This run uses the ASAP7 PDK with modified .lib files. The gates' delay, capacitance and power values were changed, so the results differ from those of the original ASAP7. The other PDK files (.lef, .gds, wire RC) are unchanged.

--- src/rtl/pmod_bit_tx.sv ---
// -----------------------------------------------------------------------------
// pmod_bit_tx
// Serial bit-stream transmitter for one PMOD pin. It takes a parallel word over
// a valid/ready handshake and shifts it out MSB first. Each bit is held for
// DIV = CLK_FREQ/BIT_RATE clock cycles. After the frame the pin returns to the
// idle level 0, which matches the receiver's pulldown default.
//
// Optional feature macro: PMOD_BIT_TX_FRAMING_EN
//   When defined, each frame is a start bit (1), then WIDTH data bits, then a
//   stop bit (0). When undefined, only the raw WIDTH data bits are sent.
//
// Parameters:
//   CLK_FREQ : input clock frequency in Hz
//   BIT_RATE : bits per second on pmod_out
//   WIDTH    : data word width (>= 1)
//
// Ports:
//   clk_in   : sole clock, rising edge
//   rst_n    : synchronous reset, active low
//   tx_data  : word to send, sampled on accept
//   tx_valid : tx_data is valid
//   tx_ready : block can accept a word this cycle (registered)
//   pmod_out : serial line, idle 0 (registered)
//   busy     : frame in progress (registered)
//   tx_done  : one-cycle pulse when a frame completes (registered)
// -----------------------------------------------------------------------------
module pmod_bit_tx #(
   parameter int CLK_FREQ = 12_000_000,
   parameter int BIT_RATE = 1,
   parameter int WIDTH    = 8
) (
   input  logic             clk_in,
   input  logic             rst_n,
   input  logic [WIDTH-1:0] tx_data,
   input  logic             tx_valid,
   output logic             tx_ready,
   output logic             pmod_out,
   output logic             busy,
   output logic             tx_done
);

   localparam int DIV = CLK_FREQ / BIT_RATE;
`ifdef PMOD_BIT_TX_FRAMING_EN
   localparam int NBITS = WIDTH + 2;
`else
   localparam int NBITS = WIDTH;
`endif
   localparam int DIV_W = (DIV > 1) ? $clog2(DIV) : 1;
   localparam int BIT_W = (NBITS > 1) ? $clog2(NBITS) : 1;

   // Refuse to elaborate with a bit period shorter than one clock or an
   // empty data word.
   generate
      if (DIV < 1) begin : g_bad_div
         $error("pmod_bit_tx: CLK_FREQ/BIT_RATE must be at least 1");
      end
      if (WIDTH < 1) begin : g_bad_width
         $error("pmod_bit_tx: WIDTH must be at least 1");
      end
   endgenerate

   typedef enum logic {
      IDLE = 1'b0,
      SEND = 1'b1
   } state_t;

   state_t           state, state_n;
   logic [NBITS-1:0] shreg, shreg_n;
   logic [DIV_W-1:0] div_cnt, div_cnt_n;
   logic [BIT_W-1:0] bit_cnt, bit_cnt_n;
   logic             tx_ready_n, pmod_out_n, busy_n, tx_done_n;
   logic [NBITS-1:0] frame;

   // Frame as it will appear on the line, first bit in the MSB position.
   // The start bit guarantees a visible rising edge even for an all-zero word.
   always_comb begin
`ifdef PMOD_BIT_TX_FRAMING_EN
      frame = {1'b1, tx_data, 1'b0};
`else
      frame = tx_data;
`endif
   end

   // State and output registers. Every output is a flop, so there is no
   // combinational path from the inputs to the pin or the status signals.
   always_ff @(posedge clk_in) begin
      if (!rst_n) begin
         state    <= IDLE;
         shreg    <= '0;
         div_cnt  <= '0;
         bit_cnt  <= '0;
         tx_ready <= 1'b0;
         pmod_out <= 1'b0;
         busy     <= 1'b0;
         tx_done  <= 1'b0;
      end else begin
         state    <= state_n;
         shreg    <= shreg_n;
         div_cnt  <= div_cnt_n;
         bit_cnt  <= bit_cnt_n;
         tx_ready <= tx_ready_n;
         pmod_out <= pmod_out_n;
         busy     <= busy_n;
         tx_done  <= tx_done_n;
      end
   end

   // Next-state logic. The output values are computed one cycle ahead, so the
   // registered outputs change on the same edge as the state.
   always_comb begin
      state_n    = state;
      shreg_n    = shreg;
      div_cnt_n  = div_cnt;
      bit_cnt_n  = bit_cnt;
      tx_ready_n = tx_ready;
      pmod_out_n = pmod_out;
      busy_n     = busy;
      tx_done_n  = 1'b0;

      case (state)
         IDLE: begin
            tx_ready_n = 1'b1;
            pmod_out_n = 1'b0;
            busy_n     = 1'b0;
            // Accept requires the registered ready, so the first edge after
            // reset only raises tx_ready and never takes a word.
            if (tx_valid && tx_ready) begin
               state_n    = SEND;
               shreg_n    = frame;
               div_cnt_n  = '0;
               bit_cnt_n  = '0;
               tx_ready_n = 1'b0;
               busy_n     = 1'b1;
               pmod_out_n = frame[NBITS-1];
            end
         end
         SEND: begin
            tx_ready_n = 1'b0;
            busy_n     = 1'b1;
            if (div_cnt == DIV_W'(DIV - 1)) begin
               div_cnt_n = '0;
               if (bit_cnt == BIT_W'(NBITS - 1)) begin
                  state_n    = IDLE;
                  bit_cnt_n  = '0;
                  pmod_out_n = 1'b0;
                  tx_ready_n = 1'b1;
                  busy_n     = 1'b0;
                  tx_done_n  = 1'b1;
               end else begin
                  bit_cnt_n  = bit_cnt + BIT_W'(1);
                  shreg_n    = shreg << 1;
                  pmod_out_n = shreg_n[NBITS-1];
               end
            end else begin
               div_cnt_n = div_cnt + DIV_W'(1);
            end
         end
         default: begin
            state_n = IDLE;
         end
      endcase
   end

endmodule

--- config.mk ---
export PLATFORM = asap7
export DESIGN_NAME = pmod_bit_tx
export DESIGN_NICKNAME = d
export VERILOG_FILES = /design/src/rtl/pmod_bit_tx.sv
export SDC_FILE = /design/constraint.sdc
export NUM_CORES = 1
export LEC_CHECK = 0
export ABC_AREA = 1
export BC_NLDM_LIB_FILES = /design/modified/asap7sc7p5t_AO_RVT_FF_nldm_211120.lib /design/modified/asap7sc7p5t_INVBUF_RVT_FF_nldm_220122.lib /design/modified/asap7sc7p5t_OA_RVT_FF_nldm_211120.lib /design/modified/asap7sc7p5t_SIMPLE_RVT_FF_nldm_211120.lib /design/modified/asap7sc7p5t_SEQ_RVT_FF_nldm_220123.lib
export BUFFER_PORTS_ARGS = -buffer_cell BUFx2_ASAP7_75t_R
export CORE_ASPECT_RATIO = 1.25
export CORE_MARGIN = 1.5
export CORE_UTILIZATION = 50
export CORNER = BC
export CTS_CLUSTER_DIAMETER = 10
export DETAILED_ROUTE_END_ITERATION = 8
export PLACE_DENSITY = 0.76
export SKIP_CTS_REPAIR_TIMING = 1
export SYNTH_ARGS = -nofsm -noshare
export SYNTH_HDL_FRONTEND = slang
export SYNTH_SLANG_ARGS = --single-unit
export TNS_END_PERCENT = 20
--- constraint.sdc ---
# times in ps, capacitances in fF
create_clock -name clk_in -period 280 [get_ports clk_in]
set_input_delay 56 -clock clk_in [delete_from_list [all_inputs] [get_ports clk_in]]
set_output_delay 56 -clock clk_in [all_outputs]
set_load 1 [all_outputs]
--- asap7_excerpts/config.mk ---
# From asap7/config.mk (excerpt)
# A value set with ?= is a default, which the design's own settings replace.
export DONT_USE_CELLS          = *x1p*_ASAP7* *xp*_ASAP7*
export DONT_USE_CELLS          += SDF* ICG*
export IO_PLACER_H             ?= M4
export IO_PLACER_V             ?= M5
export MIN_ROUTING_LAYER       ?= M2
export MIN_CLK_ROUTING_LAYER   ?= M4
export MAX_ROUTING_LAYER       ?= M7
--- asap7_excerpts/tech.lef ---
# From asap7/lef/asap7_tech_1x_201209.lef (excerpt)
LAYER M2
  TYPE ROUTING ;
  DIRECTION HORIZONTAL ;
  WIDTH 0.018 ;
  PITCH 0.045 0.036 ;
END M2
LAYER M3
  TYPE ROUTING ;
  DIRECTION VERTICAL ;
  PITCH 0.036 ;
  WIDTH 0.018 ;
END M3
LAYER M4
  TYPE ROUTING ;
  DIRECTION HORIZONTAL ;
  PITCH 0.048 ;
  WIDTH 0.024 ;
END M4
LAYER M5
  TYPE ROUTING ;
  DIRECTION VERTICAL ;
  PITCH 0.048 ;
  WIDTH 0.024 ;
END M5
LAYER M6
  TYPE ROUTING ;
  DIRECTION HORIZONTAL ;
  PITCH 0.064 ;
  WIDTH 0.032 ;
END M6
LAYER M7
  TYPE ROUTING ;
  DIRECTION VERTICAL ;
  PITCH 0.064 ;
  WIDTH 0.032 ;
  TYPE ROUTING ;
  DIRECTION VERTICAL ;
END M7
# From asap7/lef/asap7sc7p5t_28_R_1x_220121a.lef (excerpt)
SITE asap7sc7p5t
  CLASS CORE ;
  SIZE 0.054 BY 0.270 ;
END asap7sc7p5t
--- asap7_excerpts/setRC.tcl ---
# From asap7/setRC.tcl (excerpt)
# Resistance in kohm and capacitance in fF, per um of wire. Final timing uses extracted values instead.
set_layer_rc -layer M2 -resistance 4.62311E-02 -capacitance 1.84542E-01
set_layer_rc -layer M3 -resistance 3.63251E-02 -capacitance 1.53955E-01
set_layer_rc -layer M4 -resistance 2.03083E-02 -capacitance 1.89434E-01
set_layer_rc -layer M5 -resistance 1.93005E-02 -capacitance 1.71593E-01
set_layer_rc -layer M6 -resistance 1.18619E-02 -capacitance 1.76146E-01
set_layer_rc -layer M7 -resistance 1.25311E-02 -capacitance 1.47030E-01
set_wire_rc -signal -resistance 3.23151E-02 -capacitance 1.73323E-01
set_wire_rc -clock -resistance 5.13971E-02 -capacitance 1.44549E-01
--- asap7_excerpts/modified/cells.lib ---
/* Modified .lib (not the original ASAP7 values) */
/* Excerpt of the modified library that the flow read. Cells: for some kinds of gate, the type with
   the most instances after synthesis of run 1. Some cells of the worst setup path after synthesis
   of run 1 are included. Some of that path's arcs have their delay table, with only the index
   points near the path's slews and loads. Further tables are examples, with their first few index
   points only. Units and nominal conditions, the same in each file, are given once. Other cells,
   attributes and tables are omitted. */
/* /design/modified/asap7sc7p5t_AO_RVT_FF_nldm_211120.lib (modified) */
library (asap7sc7p5t_AO_RVT_FF_nldm_211120) {
  delay_model : table_lookup;
  capacitive_load_unit (1,ff);
  leakage_power_unit : "1pW";
  time_unit : "1ps";
  voltage_unit : "1V";
  input_threshold_pct_fall : 50;
  input_threshold_pct_rise : 50;
  nom_voltage : 0.77;
  output_threshold_pct_fall : 50;
  output_threshold_pct_rise : 50;
  slew_lower_threshold_pct_fall : 10;
  slew_lower_threshold_pct_rise : 10;
  slew_upper_threshold_pct_fall : 90;
  slew_upper_threshold_pct_rise : 90;
  lu_table_template (delay_template_7x7_x1) {
    variable_1 : input_net_transition;
    variable_2 : total_output_net_capacitance;
  }
  power_lut_template (power_template_7x7_x1) {
    variable_1 : input_transition_time;
    variable_2 : total_output_net_capacitance;
  }
  cell (AOI21x1_ASAP7_75t_R) {
    area : 0.11664;
    leakage_power () {
      value : 58.1707;
    }
    pin (Y) {
      direction : output;
      function : "(!A1 * !B) + (!A2 * !B)";
      max_capacitance : 23.04;
      timing () {
        related_pin : "A1";
        timing_sense : negative_unate;
        timing_type : combinational;
        cell_rise (delay_template_7x7_x1) {
          index_1 ("5, 10");
          index_2 ("0.36, 0.72, 1.44");
          values ( \
            "6.14718, 7.2145, 9.24811", \
            "7.1156, 8.30213, 10.371" \
          );
        }
      }
      internal_power () {
        related_pin : "B";
        when : "(!A1 * !A2)";
        rise_power (power_template_7x7_x1) {
          index_1 ("5, 10, 20");
          index_2 ("0.36, 0.72, 1.44");
          values ( \
            "0.383264, 0.388907, 0.394771", \
            "0.376814, 0.379945, 0.385467", \
            "0.381823, 0.382943, 0.384953" \
          );
        }
      }
    }
    pin (A1) {
      direction : input;
      capacitance : 1.26459;
      rise_capacitance : 1.24775;
      fall_capacitance : 1.26459;
    }
    pin (A2) {
      direction : input;
      capacitance : 1.11157;
      rise_capacitance : 1.11062;
      fall_capacitance : 1.11157;
    }
    pin (B) {
      direction : input;
      capacitance : 1.26645;
      rise_capacitance : 1.26645;
      fall_capacitance : 1.26391;
    }
  }
}
/* /design/modified/asap7sc7p5t_INVBUF_RVT_FF_nldm_220122.lib (modified) */
library (asap7sc7p5t_INVBUF_RVT_FF_nldm_211120) {
  lu_table_template (delay_template_7x7_x1) {
    variable_1 : input_net_transition;
    variable_2 : total_output_net_capacitance;
  }
  cell (BUFx2_ASAP7_75t_R) {
    area : 0.0729;
    leakage_power () {
      value : 61.7548;
    }
    pin (Y) {
      direction : output;
      function : "A";
      max_capacitance : 92.16;
      timing () {
        related_pin : "A";
        timing_sense : positive_unate;
        timing_type : combinational;
        cell_rise (delay_template_7x7_x1) {
          index_1 ("5, 10, 20");
          index_2 ("1.44, 2.88");
          values ( \
            "22.2011, 26.2022", \
            "24.8687, 28.8597", \
            "29.5963, 33.5623" \
          );
        }
      }
    }
    pin (A) {
      direction : input;
      capacitance : 0.577042;
      rise_capacitance : 0.577042;
      fall_capacitance : 0.576706;
    }
  }
  cell (INVx1_ASAP7_75t_R) {
    area : 0.04374;
    leakage_power () {
      value : 15.0035;
    }
    pin (Y) {
      direction : output;
      function : "!A";
      max_capacitance : 46.08;
      timing () {
        related_pin : "A";
        timing_sense : negative_unate;
        timing_type : combinational;
        cell_rise (delay_template_7x7_x1) {
          index_1 ("10, 20, 40");
          index_2 ("0.72, 1.44");
          values ( \
            "7.67116, 10.176", \
            "10.0762, 13.4033", \
            "13.4358, 17.848" \
          );
        }
      }
    }
    pin (A) {
      direction : input;
      capacitance : 0.690553;
      rise_capacitance : 0.690515;
      fall_capacitance : 0.690553;
    }
  }
}
/* /design/modified/asap7sc7p5t_OA_RVT_FF_nldm_211120.lib (modified) */
library (asap7sc7p5t_OA_RVT_FF_nldm_211120) {
  lu_table_template (delay_template_7x7_x1) {
    variable_1 : input_net_transition;
    variable_2 : total_output_net_capacitance;
  }
  cell (OAI21x1_ASAP7_75t_R) {
    area : 0.11664;
    leakage_power () {
      value : 42.1243;
    }
    pin (Y) {
      direction : output;
      function : "(!A1 * !A2) + (!B)";
      max_capacitance : 46.08;
      timing () {
        related_pin : "A1";
        timing_sense : negative_unate;
        timing_type : combinational;
        cell_rise (delay_template_7x7_x1) {
          index_1 ("5, 10");
          index_2 ("0.72, 1.44");
          values ( \
            "12.8847, 16.1227", \
            "15.4289, 18.616" \
          );
        }
      }
    }
    pin (A1) {
      direction : input;
      capacitance : 1.14007;
      rise_capacitance : 1.14007;
      fall_capacitance : 1.12693;
    }
    pin (A2) {
      direction : input;
      capacitance : 0.992606;
      rise_capacitance : 0.991401;
      fall_capacitance : 0.992606;
    }
    pin (B) {
      direction : input;
      capacitance : 1.26858;
      rise_capacitance : 1.26801;
      fall_capacitance : 1.26858;
    }
  }
}
/* /design/modified/asap7sc7p5t_SIMPLE_RVT_FF_nldm_211120.lib (modified) */
library (asap7sc7p5t_SIMPLE_RVT_FF_nldm_250407) {
  lu_table_template (delay_template_7x7) {
    variable_1 : input_net_transition;
    variable_2 : total_output_net_capacitance;
  }
  power_lut_template (power_template_7x7) {
    variable_1 : input_transition_time;
    variable_2 : total_output_net_capacitance;
  }
  cell (AND2x2_ASAP7_75t_R) {
    area : 0.08748;
    pin (Y) {
      direction : output;
      function : "(A * B)";
      max_capacitance : 92.16;
      timing () {
        related_pin : "A";
        timing_sense : positive_unate;
        timing_type : combinational;
        cell_fall (delay_template_7x7) {
          index_1 ("20, 40");
          index_2 ("1.44, 2.88, 5.76");
          values ( \
            "24.7696, 27.5914, 32.3963", \
            "31.352, 34.2983, 39.2077" \
          );
        }
      }
    }
    pin (A) {
      direction : input;
      capacitance : 0.458077;
      rise_capacitance : 0.458077;
      fall_capacitance : 0.448931;
    }
    pin (B) {
      direction : input;
      capacitance : 0.467379;
      rise_capacitance : 0.466673;
      fall_capacitance : 0.467379;
    }
  }
  cell (AND3x1_ASAP7_75t_R) {
    area : 0.08748;
    cell_leakage_power : 30.3067;
    leakage_power () {
      value : 30.3067;
    }
    pin (Y) {
      direction : output;
      function : "(A * B * C)";
      max_capacitance : 46.08;
    }
    pin (A) {
      direction : input;
      capacitance : 0.529191;
      rise_capacitance : 0.528462;
      fall_capacitance : 0.529191;
    }
    pin (B) {
      direction : input;
      capacitance : 0.496082;
      rise_capacitance : 0.496082;
      fall_capacitance : 0.487034;
    }
    pin (C) {
      direction : input;
      capacitance : 0.522788;
      rise_capacitance : 0.522788;
      fall_capacitance : 0.513117;
    }
  }
  cell (NAND2x1_ASAP7_75t_R) {
    area : 0.08748;
    cell_leakage_power : 59.8787;
    leakage_power () {
      value : 59.8787;
    }
    pin (Y) {
      direction : output;
      function : "(!A) + (!B)";
      max_capacitance : 46.08;
      timing () {
        related_pin : "B";
        timing_sense : negative_unate;
        timing_type : combinational;
        cell_rise (delay_template_7x7) {
          index_1 ("10, 20, 40");
          index_2 ("2.88, 5.76, 11.52");
          values ( \
            "15.9737, 24.8739, 42.3837", \
            "19.8545, 28.7712, 46.3444", \
            "26.2187, 36.6695, 54.3408" \
          );
        }
      }
      internal_power () {
        related_pin : "B";
        rise_power (power_template_7x7) {
          index_1 ("5, 10");
          index_2 ("0.72, 1.44");
          values ( \
            "0.463596, 0.50686", \
            "0.422827, 0.460363" \
          );
        }
      }
    }
    pin (A) {
      direction : input;
      capacitance : 0.830815;
      rise_capacitance : 0.830815;
      fall_capacitance : 0.804889;
    }
    pin (B) {
      direction : input;
      capacitance : 0.832023;
      rise_capacitance : 0.830784;
      fall_capacitance : 0.832023;
    }
  }
  cell (NOR2x1_ASAP7_75t_R) {
    area : 0.08748;
    cell_leakage_power : 21.1015;
    leakage_power () {
      value : 21.1015;
    }
    pin (Y) {
      direction : output;
      function : "(!A * !B)";
      max_capacitance : 46.08;
    }
    pin (A) {
      direction : input;
      capacitance : 1.14391;
      rise_capacitance : 1.10539;
      fall_capacitance : 1.14391;
    }
    pin (B) {
      direction : input;
      capacitance : 1.1594;
      rise_capacitance : 1.1594;
      fall_capacitance : 1.15734;
    }
  }
  cell (NOR2x2_ASAP7_75t_R) {
    area : 0.1458;
    pin (Y) {
      direction : output;
      function : "(!A * !B)";
      max_capacitance : 92.16;
      timing () {
        related_pin : "B";
        timing_sense : negative_unate;
        timing_type : combinational;
        cell_fall (delay_template_7x7) {
          index_1 ("20, 40, 80");
          index_2 ("2.88, 5.76, 11.52");
          values ( \
            "16.5208, 22.5179, 32.431", \
            "20.9496, 28.79, 41.0747", \
            "26.874, 37.2129, 53.4219" \
          );
        }
      }
    }
    pin (A) {
      direction : input;
      capacitance : 2.21373;
      rise_capacitance : 2.14072;
      fall_capacitance : 2.21373;
    }
    pin (B) {
      direction : input;
      capacitance : 2.33791;
      rise_capacitance : 2.33791;
      fall_capacitance : 2.33348;
    }
  }
  cell (OR4x1_ASAP7_75t_R) {
    area : 0.10206;
    cell_leakage_power : 32.7792;
    leakage_power () {
      value : 32.7792;
    }
    pin (Y) {
      direction : output;
      function : "(A) + (B) + (C) + (D)";
      max_capacitance : 46.08;
      timing () {
        related_pin : "A";
        timing_sense : positive_unate;
        timing_type : combinational;
        cell_rise (delay_template_7x7) {
          index_1 ("5, 10");
          index_2 ("0.72, 1.44, 2.88");
          values ( \
            "10.4719, 12.634, 16.689", \
            "11.9681, 14.1329, 18.1997" \
          );
        }
      }
    }
    pin (A) {
      direction : input;
      capacitance : 0.492698;
      rise_capacitance : 0.492698;
      fall_capacitance : 0.491535;
    }
    pin (B) {
      direction : input;
      capacitance : 0.460234;
      rise_capacitance : 0.451608;
      fall_capacitance : 0.460234;
    }
    pin (C) {
      direction : input;
      capacitance : 0.459251;
      rise_capacitance : 0.44975;
      fall_capacitance : 0.459251;
    }
    pin (D) {
      direction : input;
      capacitance : 0.472832;
      rise_capacitance : 0.462503;
      fall_capacitance : 0.472832;
    }
  }
  cell (XNOR2x2_ASAP7_75t_R) {
    area : 0.16038;
    cell_leakage_power : 146.647;
    leakage_power () {
      value : 146.647;
    }
    pin (Y) {
      direction : output;
      function : "(A * B) + (!A * !B)";
      max_capacitance : 92.16;
      timing () {
        related_pin : "A";
        timing_sense : non_unate;
        timing_type : combinational;
        cell_rise (delay_template_7x7) {
          index_1 ("5, 10");
          index_2 ("1.44, 2.88");
          values ( \
            "27.7853, 30.8236", \
            "29.3335, 32.3791" \
          );
        }
      }
    }
    pin (A) {
      direction : input;
      capacitance : 0.995661;
      rise_capacitance : 0.989764;
      fall_capacitance : 0.995661;
    }
    pin (B) {
      direction : input;
      capacitance : 0.933193;
      rise_capacitance : 0.933193;
      fall_capacitance : 0.84476;
    }
  }
}
/* /design/modified/asap7sc7p5t_SEQ_RVT_FF_nldm_220123.lib (modified) */
library (asap7sc7p5t_SEQ_RVT_FF_nldm_220123) {
  lu_table_template (delay_template_7x7) {
    variable_1 : input_net_transition;
    variable_2 : total_output_net_capacitance;
  }
  power_lut_template (passive_power_template_7x1) {
    variable_1 : input_transition_time;
  }
  cell (DFFHQNx1_ASAP7_75t_R) {
    area : 0.2916;
    leakage_power () {
      value : 99.4607;
    }
    pin (QN) {
      direction : output;
      function : "IQN";
      max_capacitance : 46.08;
      timing () {
        related_pin : "CLK";
        timing_sense : non_unate;
        timing_type : rising_edge;
        cell_rise (delay_template_7x7) {
          index_1 ("5, 10");
          index_2 ("2.88, 5.76");
          values ( \
            "65.0753, 79.0237", \
            "67.4305, 81.4102" \
          );
        }
      }
    }
    pin (CLK) {
      direction : input;
      capacitance : 0.375847;
      rise_capacitance : 0.372563;
      fall_capacitance : 0.375847;
      internal_power () {
        when : "(!D * !QN)";
        fall_power (passive_power_template_7x1) {
          index_1 ("5, 10, 20");
          values ( \
            "1.2044, 1.19468, 1.18602" \
          );
        }
      }
    }
    pin (D) {
      direction : input;
      capacitance : 0.447372;
      rise_capacitance : 0.447372;
      fall_capacitance : 0.445864;
    }
    ff (IQN,IQNN) {
      clocked_on : "CLK";
      next_state : "!D";
    }
  }
}
# results with the modified .lib
## Cells and area after synthesis of run 1, for the excerpt's cell types

Instances and area:

| cell | count | area of all instances (um2) |
|---|---|---|
| NAND2x1 | 76 | 6.648 |
| INVx1 | 47 | 2.056 |
| NOR2x1 | 40 | 3.499 |
| DFFHQNx1 | 38 | 11.081 |
| AOI21x1 | 31 | 3.616 |
| AND3x1 | 7 | 0.612 |
| BUFx2 | 7 | 0.510 |
| OR4x1 | 5 | 0.510 |
| OAI21x1 | 4 | 0.467 |
| AND2x2 | 4 | 0.350 |
| NOR2x2 | 3 | 0.437 |
| XNOR2x2 | 1 | 0.160 |
| types not in the excerpt (19) | 57 | 6.853 |
| total | 320 | 36.800 |

## Slew, load and delay along the worst setup path after synthesis of run 1

No wires, ideal clock.

| launch | value |
|---|---|
| path kind | register -> register |
| clock arrival at the launching flip-flop | 0.0 ps |

Arcs:

| cell | timing arc | edge in and out | input slew (ps) | fanout | load capacitance (fF) | arc delay (ps) | arrival at the output (ps) |
|---|---|---|---|---|---|---|---|
| DFFHQNx1 | CLK->QN | rise->rise | 0.0 | 5 | 5.47 | 75.2 | 75.2 |
| NOR2x2 | A->Y | rise->fall | 61.7 | 4 | 4.63 | 33.1 | 108.3 |
| NAND2x2 | A->Y | fall->rise | 38.4 | 5 | 5.62 | 27.7 | 136.0 |
| INVx2 | A->Y | rise->fall | 32.6 | 3 | 2.19 | 11.5 | 147.6 |
| NAND2x1 | B->Y | fall->rise | 14.2 | 4 | 3.85 | 20.6 | 168.2 |
| NOR2x2 | B->Y | rise->fall | 32.8 | 5 | 4.18 | 22.6 | 190.8 |
| AND2x2 | A->Y | fall->fall | 27.4 | 3 | 3.10 | 30.4 | 221.2 |
| NOR2x1 | B->Y | fall->rise | 14.6 | 1 | 0.83 | 12.2 | 233.4 |
| NAND2x1 | B->Y | rise->fall | 18.8 | 1 | 0.69 | 8.4 | 241.8 |
| INVx1 | A->Y | fall->rise | 11.2 | 1 | 0.45 | 7.0 | 248.7 |

| end of the path | value |
|---|---|
| data arrival time | 248.7 ps |
| required time | 256.8 ps |
| setup slack | 8.1 ps |

# results with the modified .lib
==> results of run 1 <==
-- stage by stage --
stage | setup TNS (ps) | area (um^2)
floorplan | 0 | 36.8
global placement | 0 | 40.5
detailed placement | 0 | 40.5
CTS | -47.9 | 41.0
global route | -10.0 | 43.1
finish | 0 | 43.1
-- power by group --
part	internal, W	switching (W)
Combinational	0.0000642	0.0000699
Clock	0.0000392	0.0000529
Sequential	0.000356	0.00000537
-- cells by family after synthesis --
logic type / after synthesis
compound gates: 65
buf+inv: 56
simple gates: 159
xor+xnor: 2
flops: 38
-- routing by layer --
layer | up-vias | wire [um]
M2 | 1442 | 244
M4 | 17 | 59
M3 | 134 | 389
M7 | - | 0
M6 | 0 | 0
M1 | 1103 | -
M5 | 0 | 18
-- synth_stat cells (2+ instances only) --
cell type / count / area [um^2]
NOR2x2: 3 / 0.437
OR4x1: 5 / 0.510
OAI22x1: 2 / 0.292
NAND2x1: 76 / 6.65
INVx1: 47 / 2.06
OAI21x1: 4 / 0.467
AND4x1: 2 / 0.204
OR3x1: 2 / 0.175
AO21x1: 19 / 1.66
AO31x2: 2 / 0.467
OR5x1: 2 / 0.233
AOI21x1: 31 / 3.62
OR2x2: 5 / 0.437
BUFx2: 7 / 0.510
AND2x2: 4 / 0.350
NAND3x1: 8 / 1.28
NOR2x1: 40 / 3.50
OA21x2: 2 / 0.204
AO32x1: 2 / 0.233
AND3x1: 7 / 0.612
DFFHQNx1: 38 / 11.1
NAND2x2: 3 / 0.437
-- path summary, 6_finish.rpt --
| path | depth (start not counted) | slack [ps] | end |
|---|---|---|---|
| min | 3 | 6 | shreg[0]$_SDFFE_PN0P_ |
| min reg2reg | 1 | 66 | div_cnt[10]$_SDFFE_PN0P_ |
| max | 3 | 4 | busy |
| max reg2reg | 9 | 9 | shreg[1]$_SDFFE_PN0P_ |
-- area by class of cell --
class / instances / area [um^2]
clock buffers: 6 / 0.481
flip-flops and latches: 38 / 11.1
inverters: 48 / 2.16
fillers: 377 / 28.9
multi-input cells: 226 / 23.3
well taps: 70 / 2.04
repair buffers: 44 / 4.02
-- worst min-delay path: stages --
cell and delay, ps:
BUFx2 18, NAND2x1 11, AOI21x1 8
-- registers in the layout (all words and copies together), names as in the netlist --
signal and flops:
pmod_out 1, state 1, div_cnt 24, tx_done 1, bit_cnt 3, shreg 7
tx_ready 1
-- layout by cell type (no fill, tap or decap), types with 2 or more instances in the layout --
cell / count
NAND2x1: 73
BUFx2: 18
OR3x1: 2
AO21x1: 18
OR5x1: 2
NAND3x1: 8
AO31x2: 2
AND3x1: 7
AND2x2: 3
OAI21x1: 4
OA21x2: 2
AO32x1: 2
OAI22x1: 2
NAND2x2: 6
OR2x2: 5
NOR2x1: 40
DFFHQNx1: 37
INVx2: 2
NOR2x2: 3
BUFx6f: 3
BUFx3: 26
INVx1: 45
AND4x1: 2
OR4x1: 5
AOI21x1: 31
==> impl_metrics.yaml, run 1 <==
worst_setup_path:
  r2r-start: "state$_SDFF_PN0_"
  crit_path_end_kind: "primary output"
  crit_start: "state$_SDFF_PN0_"
  crit_fanout: 8
  max_stage_delay_ps: 75
  critPathBufInv: 3
  worst_path_most_repeated_cell: "BUFx6f"
  critPathKind: "reg2out"
  cp_cell_sequence: "INVx3 -> BUFx6f -> BUFx6f"
  cp_top_family: "buffers and inverters"
  critPathSlowestCell: "DFFHQNx1"
  startpoint_type: "flop"
  crit_required_ps: 224
  worstPathArrival_ps: 220
place:
  place.gp.congestion: 0.552
  dp_worst_setup_slack_ps: 7.71
  portBuffers: 14
  dp.cells: 409
  hpwl_um: 528
routing:
  wl_per_cell_um: 1.65
  firstDrtPassIters: 3
  drt_first_iter_violations: 41
  vias_per_cell: 6.24
  drc: 0
  ant_nets: 0
  wirelength_um: 711
  vias: 2696
grt:
  grt_pass1_wl_um: 1140
  grt-ovfl-total: 0
  use_m2_pct: 13.1
  grt_pass1_vias: 2565
  grt_max_degree: 30
  grt_usage_pct: 6.47
  top_usage_layer: "M3"
  use_m4_pct: 1.67
  grtUsagem3_pct: 14.6
yosys:
  async_reset_ff_share_pct: 0
  yosysUniqueCellTypes: 31
  synthAdderAreaFrac_pct: 0
  synth-seq-area-share_pct: 30.1
  synth-compound-area-share_pct: 20.1
  syn_avg_cell_area_um2: 0.115
  netlist_instances: 320
  synth-seq-cells: 38
  ys.flop_type: "DFFHQNx1"
  syn_area_um2: 36.8
  synth_nets: 331
  yosys.area_share.simple_pct: 41.5
  synth-xor-area-share_pct: 0.872
  synth_comb_area_leader: "simple AND/OR/NAND/NOR gates"
  yosysWarnings: 1
cts:
  clockBufferDepth: 2
  clock_latency_ps: 67
  cts_root_buf: "BUFx2"
  cts.htree.levels: 2
  clk_pin_slew_worst_paths_ps: 34
  numCtsBuffers: 5
  cts_tree: "built"
  cts.sinks: 38
floorplanning:
  io_pins: 15
  fp.dieW_um: 10.7
  core-area_um2: 72.0
  die_area_um2: 134
  die_y_um: 12.6
  rows: 35
  start_util_pct: 51.1
pwr:
  power.density_nw_per_um2: 13600
  ir_drop_mv: 3.56
  p_total_w: 0.000588
  power.leakage_nw: 18.3
sta:
  hold_ws_ps: 6.40
  max_clock_freq_mhz: 3620
  drv_slew: 0
  worstMarginPinSlew_ps: 72.7
  timing.final.ws_setup_ps: 3.54
  slew_headroom_pct: 77.3
  finalCritPeriodShare_pct: 98.7
  rsz0062_at_grt: "true"
  fin_crit_ps: 276
  hold_viol_final: 0
  setup_viol: 0
  fin_skew_ps: 4.68
flow_run:
  cap_violations: 0
cells_and_area:
  postLayoutCoreUtil_pct: 59.8
  fin_cells: 432
  antenna-diode-count: 0
  drive_gt1_share_pct: 22.4
  nNetsFinal: 374
  area_delta_synth_final_pct: 17.0
status:
  status: "finished clean"
min_path:
  worstHoldStart: "tx_data[0]"
  min-delay-path-class: "in2reg"
Note: power is estimated with default switching activity, not from simulation.
==> run 2, diff against run 1 <==
--- a/config.mk
+++ b/config.mk
@@ -7,7 +7,7 @@
 export LEC_CHECK = 0
 export ABC_AREA = 1
 export BC_NLDM_LIB_FILES = /design/modified/asap7sc7p5t_AO_RVT_FF_nldm_211120.lib /design/modified/asap7sc7p5t_INVBUF_RVT_FF_nldm_220122.lib /design/modified/asap7sc7p5t_OA_RVT_FF_nldm_211120.lib /design/modified/asap7sc7p5t_SIMPLE_RVT_FF_nldm_211120.lib /design/modified/asap7sc7p5t_SEQ_RVT_FF_nldm_220123.lib
-export BUFFER_PORTS_ARGS = -buffer_cell BUFx2_ASAP7_75t_R
+export BUFFER_PORTS_ARGS = -buffer_cell BUFx4_ASAP7_75t_R
 export CORE_ASPECT_RATIO = 1.25
 export CORE_MARGIN = 1.5
 export CORE_UTILIZATION = 50
# results with the modified .lib
==> impl_metrics.yaml, run 2 (same netlist as run 1, synthesis figures left out) <==
status:
  status: "finished clean"
routing:
  vias: 2638
  wirelength_um: 687
  drt_first_iter_violations: 65
  vias_per_cell: 6.11
  wl_per_cell_um: 1.59
  ant_nets: 0
  firstDrtPassIters: 2
  drc: 0
grt:
  grtUsagem3_pct: 14.0
  top_usage_layer: "M3"
  grt_max_degree: 14
  grt-ovfl-total: 0
  use_m4_pct: 1.73
  grt_usage_pct: 6.33
  grt_pass1_wl_um: 1110
  use_m2_pct: 13.2
  grt_pass1_vias: 2534
worst_setup_path:
  crit_required_ps: 224
  worstPathArrival_ps: 220
  critPathKind: "reg2out"
  crit_fanout: 5
  startpoint_type: "flop"
  crit_path_end_kind: "primary output"
min_path:
  min-delay-path-class: "in2reg"
sta:
  worstMarginPinSlew_ps: 73.1
  hold_viol_final: 0
  slew_headroom_pct: 77.2
  timing.final.ws_setup_ps: 4.24
  max_clock_freq_mhz: 3630
  finalCritPeriodShare_pct: 98.5
  rsz0062_at_grt: "true"
  fin_crit_ps: 276
  setup_viol: 0
  hold_ws_ps: 11.9
  fin_skew_ps: 6.22
  drv_slew: 0
pwr:
  clock_power_share_pct: 16.5
  switching_share_pct: 22.8
  p_comb_share_pct: 22.1
  power.leakage_nw: 17.9
  power.density_nw_per_um2: 13700
  p_int_w: 0.000455
  ir_drop_mv: 2.76
  p_total_w: 0.000589
  seqPwrFrac_pct: 61.4
  p_sw_w: 0.000134
cts:
  clk_pin_slew_worst_paths_ps: 40
  cts_root_buf: "BUFx2"
  clock_latency_ps: 69
  numCtsBuffers: 5
  cts.sinks: 38
  cts_tree: "built"
  cts.htree.levels: 2
  clockBufferDepth: 2
floorplanning:
  die_y_um: 12.6
  rows: 35
  core-area_um2: 72.0
  start_util_pct: 51.1
  die_area_um2: 134
  fp.dieW_um: 10.7
  io_pins: 15
cells_and_area:
  layout_common_cells: "NAND2x1 (74), INVx1 (46), NOR2x1 (40)"
  top_register: "div_cnt"
  drive_gt1_share_pct: 21.5
  reg_top3: "div_cnt (24), shreg (7), bit_cnt (3)"
  area_delta_synth_final_pct: 16.7
  largest_reg_flops: 24
  fin_area_um2: 43.0
  antenna-diode-count: 0
  nNetsFinal: 373
  postLayoutCoreUtil_pct: 59.7
  final_common_cell: "NAND2x1"
  n_fill_cell: 377
place:
  hpwl_um: 541
  dp_worst_setup_slack_ps: 11.4
  placed_area_um2: 41.2
  place.gp.congestion: 0.533
  portBuffers: 14
flow_run:
  cap_violations: 0
-- run 2: layout make-up --
type	instances	area (um^2)	share of cell area (%)
sequential	38	11.1	25.8
tap	70	2.04	4.75
timing repair buffer	43	4.05	9.44
inverter	48	2.13	4.96
multi-input combinational	226	23.1	53.8
clock buffer	5	0.365	0.849
clock inverter	2	0.146	0.339
-- run 2: power by group through the flow --
stage / sequential [W] / combinational, W / clock (W)
after global placement: 0.000375 / 0.000115 / 0
after global routing: 0.000363 / 0.000136 / 0.000105
after floorplan: 0.000375 / 0.0000900 / 0
final: 0.000362 / 0.000130 / 0.0000971
after CTS: 0.000362 / 0.000116 / 0.0000969
after detailed placement: 0.000375 / 0.000116 / 0
-- run 2: layer usage --
layer	wire length, um	part of all wire (%)
M2	255	37
M4	45	6.6
M6	0	0
M7	0	0
M3	372	54
M5	13	1.9
-- run 2: worst paths after layout --
kind | depth (start not counted) | end | start | slack [ps]
worst max-delay path | 3 | busy | state$_SDFF_PN0_ | 4
worst min-delay path | 3 | shreg[0]$_SDFFE_PN0P_ | tx_data[0] | 12
worst max register to register | 9 | div_cnt[19]$_SDFFE_PN0P_ | div_cnt[3]$_SDFFE_PN0P_ | 9
worst min register to register | 1 | div_cnt[10]$_SDFFE_PN0P_ | div_cnt[10]$_SDFFE_PN0P_ | 67
-- run 2: per-stage QoR --
step,TNS (ps),instances
CTS,-60.7,421
global route,-2.72,432
finish,0,432
floorplan,0,320
global placement,0,414
detailed placement,0,414
-- run 2: critical path: stages, from the launching register on --
cell and delay, ps:
DFFHQNx1 77, INVx2 17, BUFx6f 31, BUFx6f 24
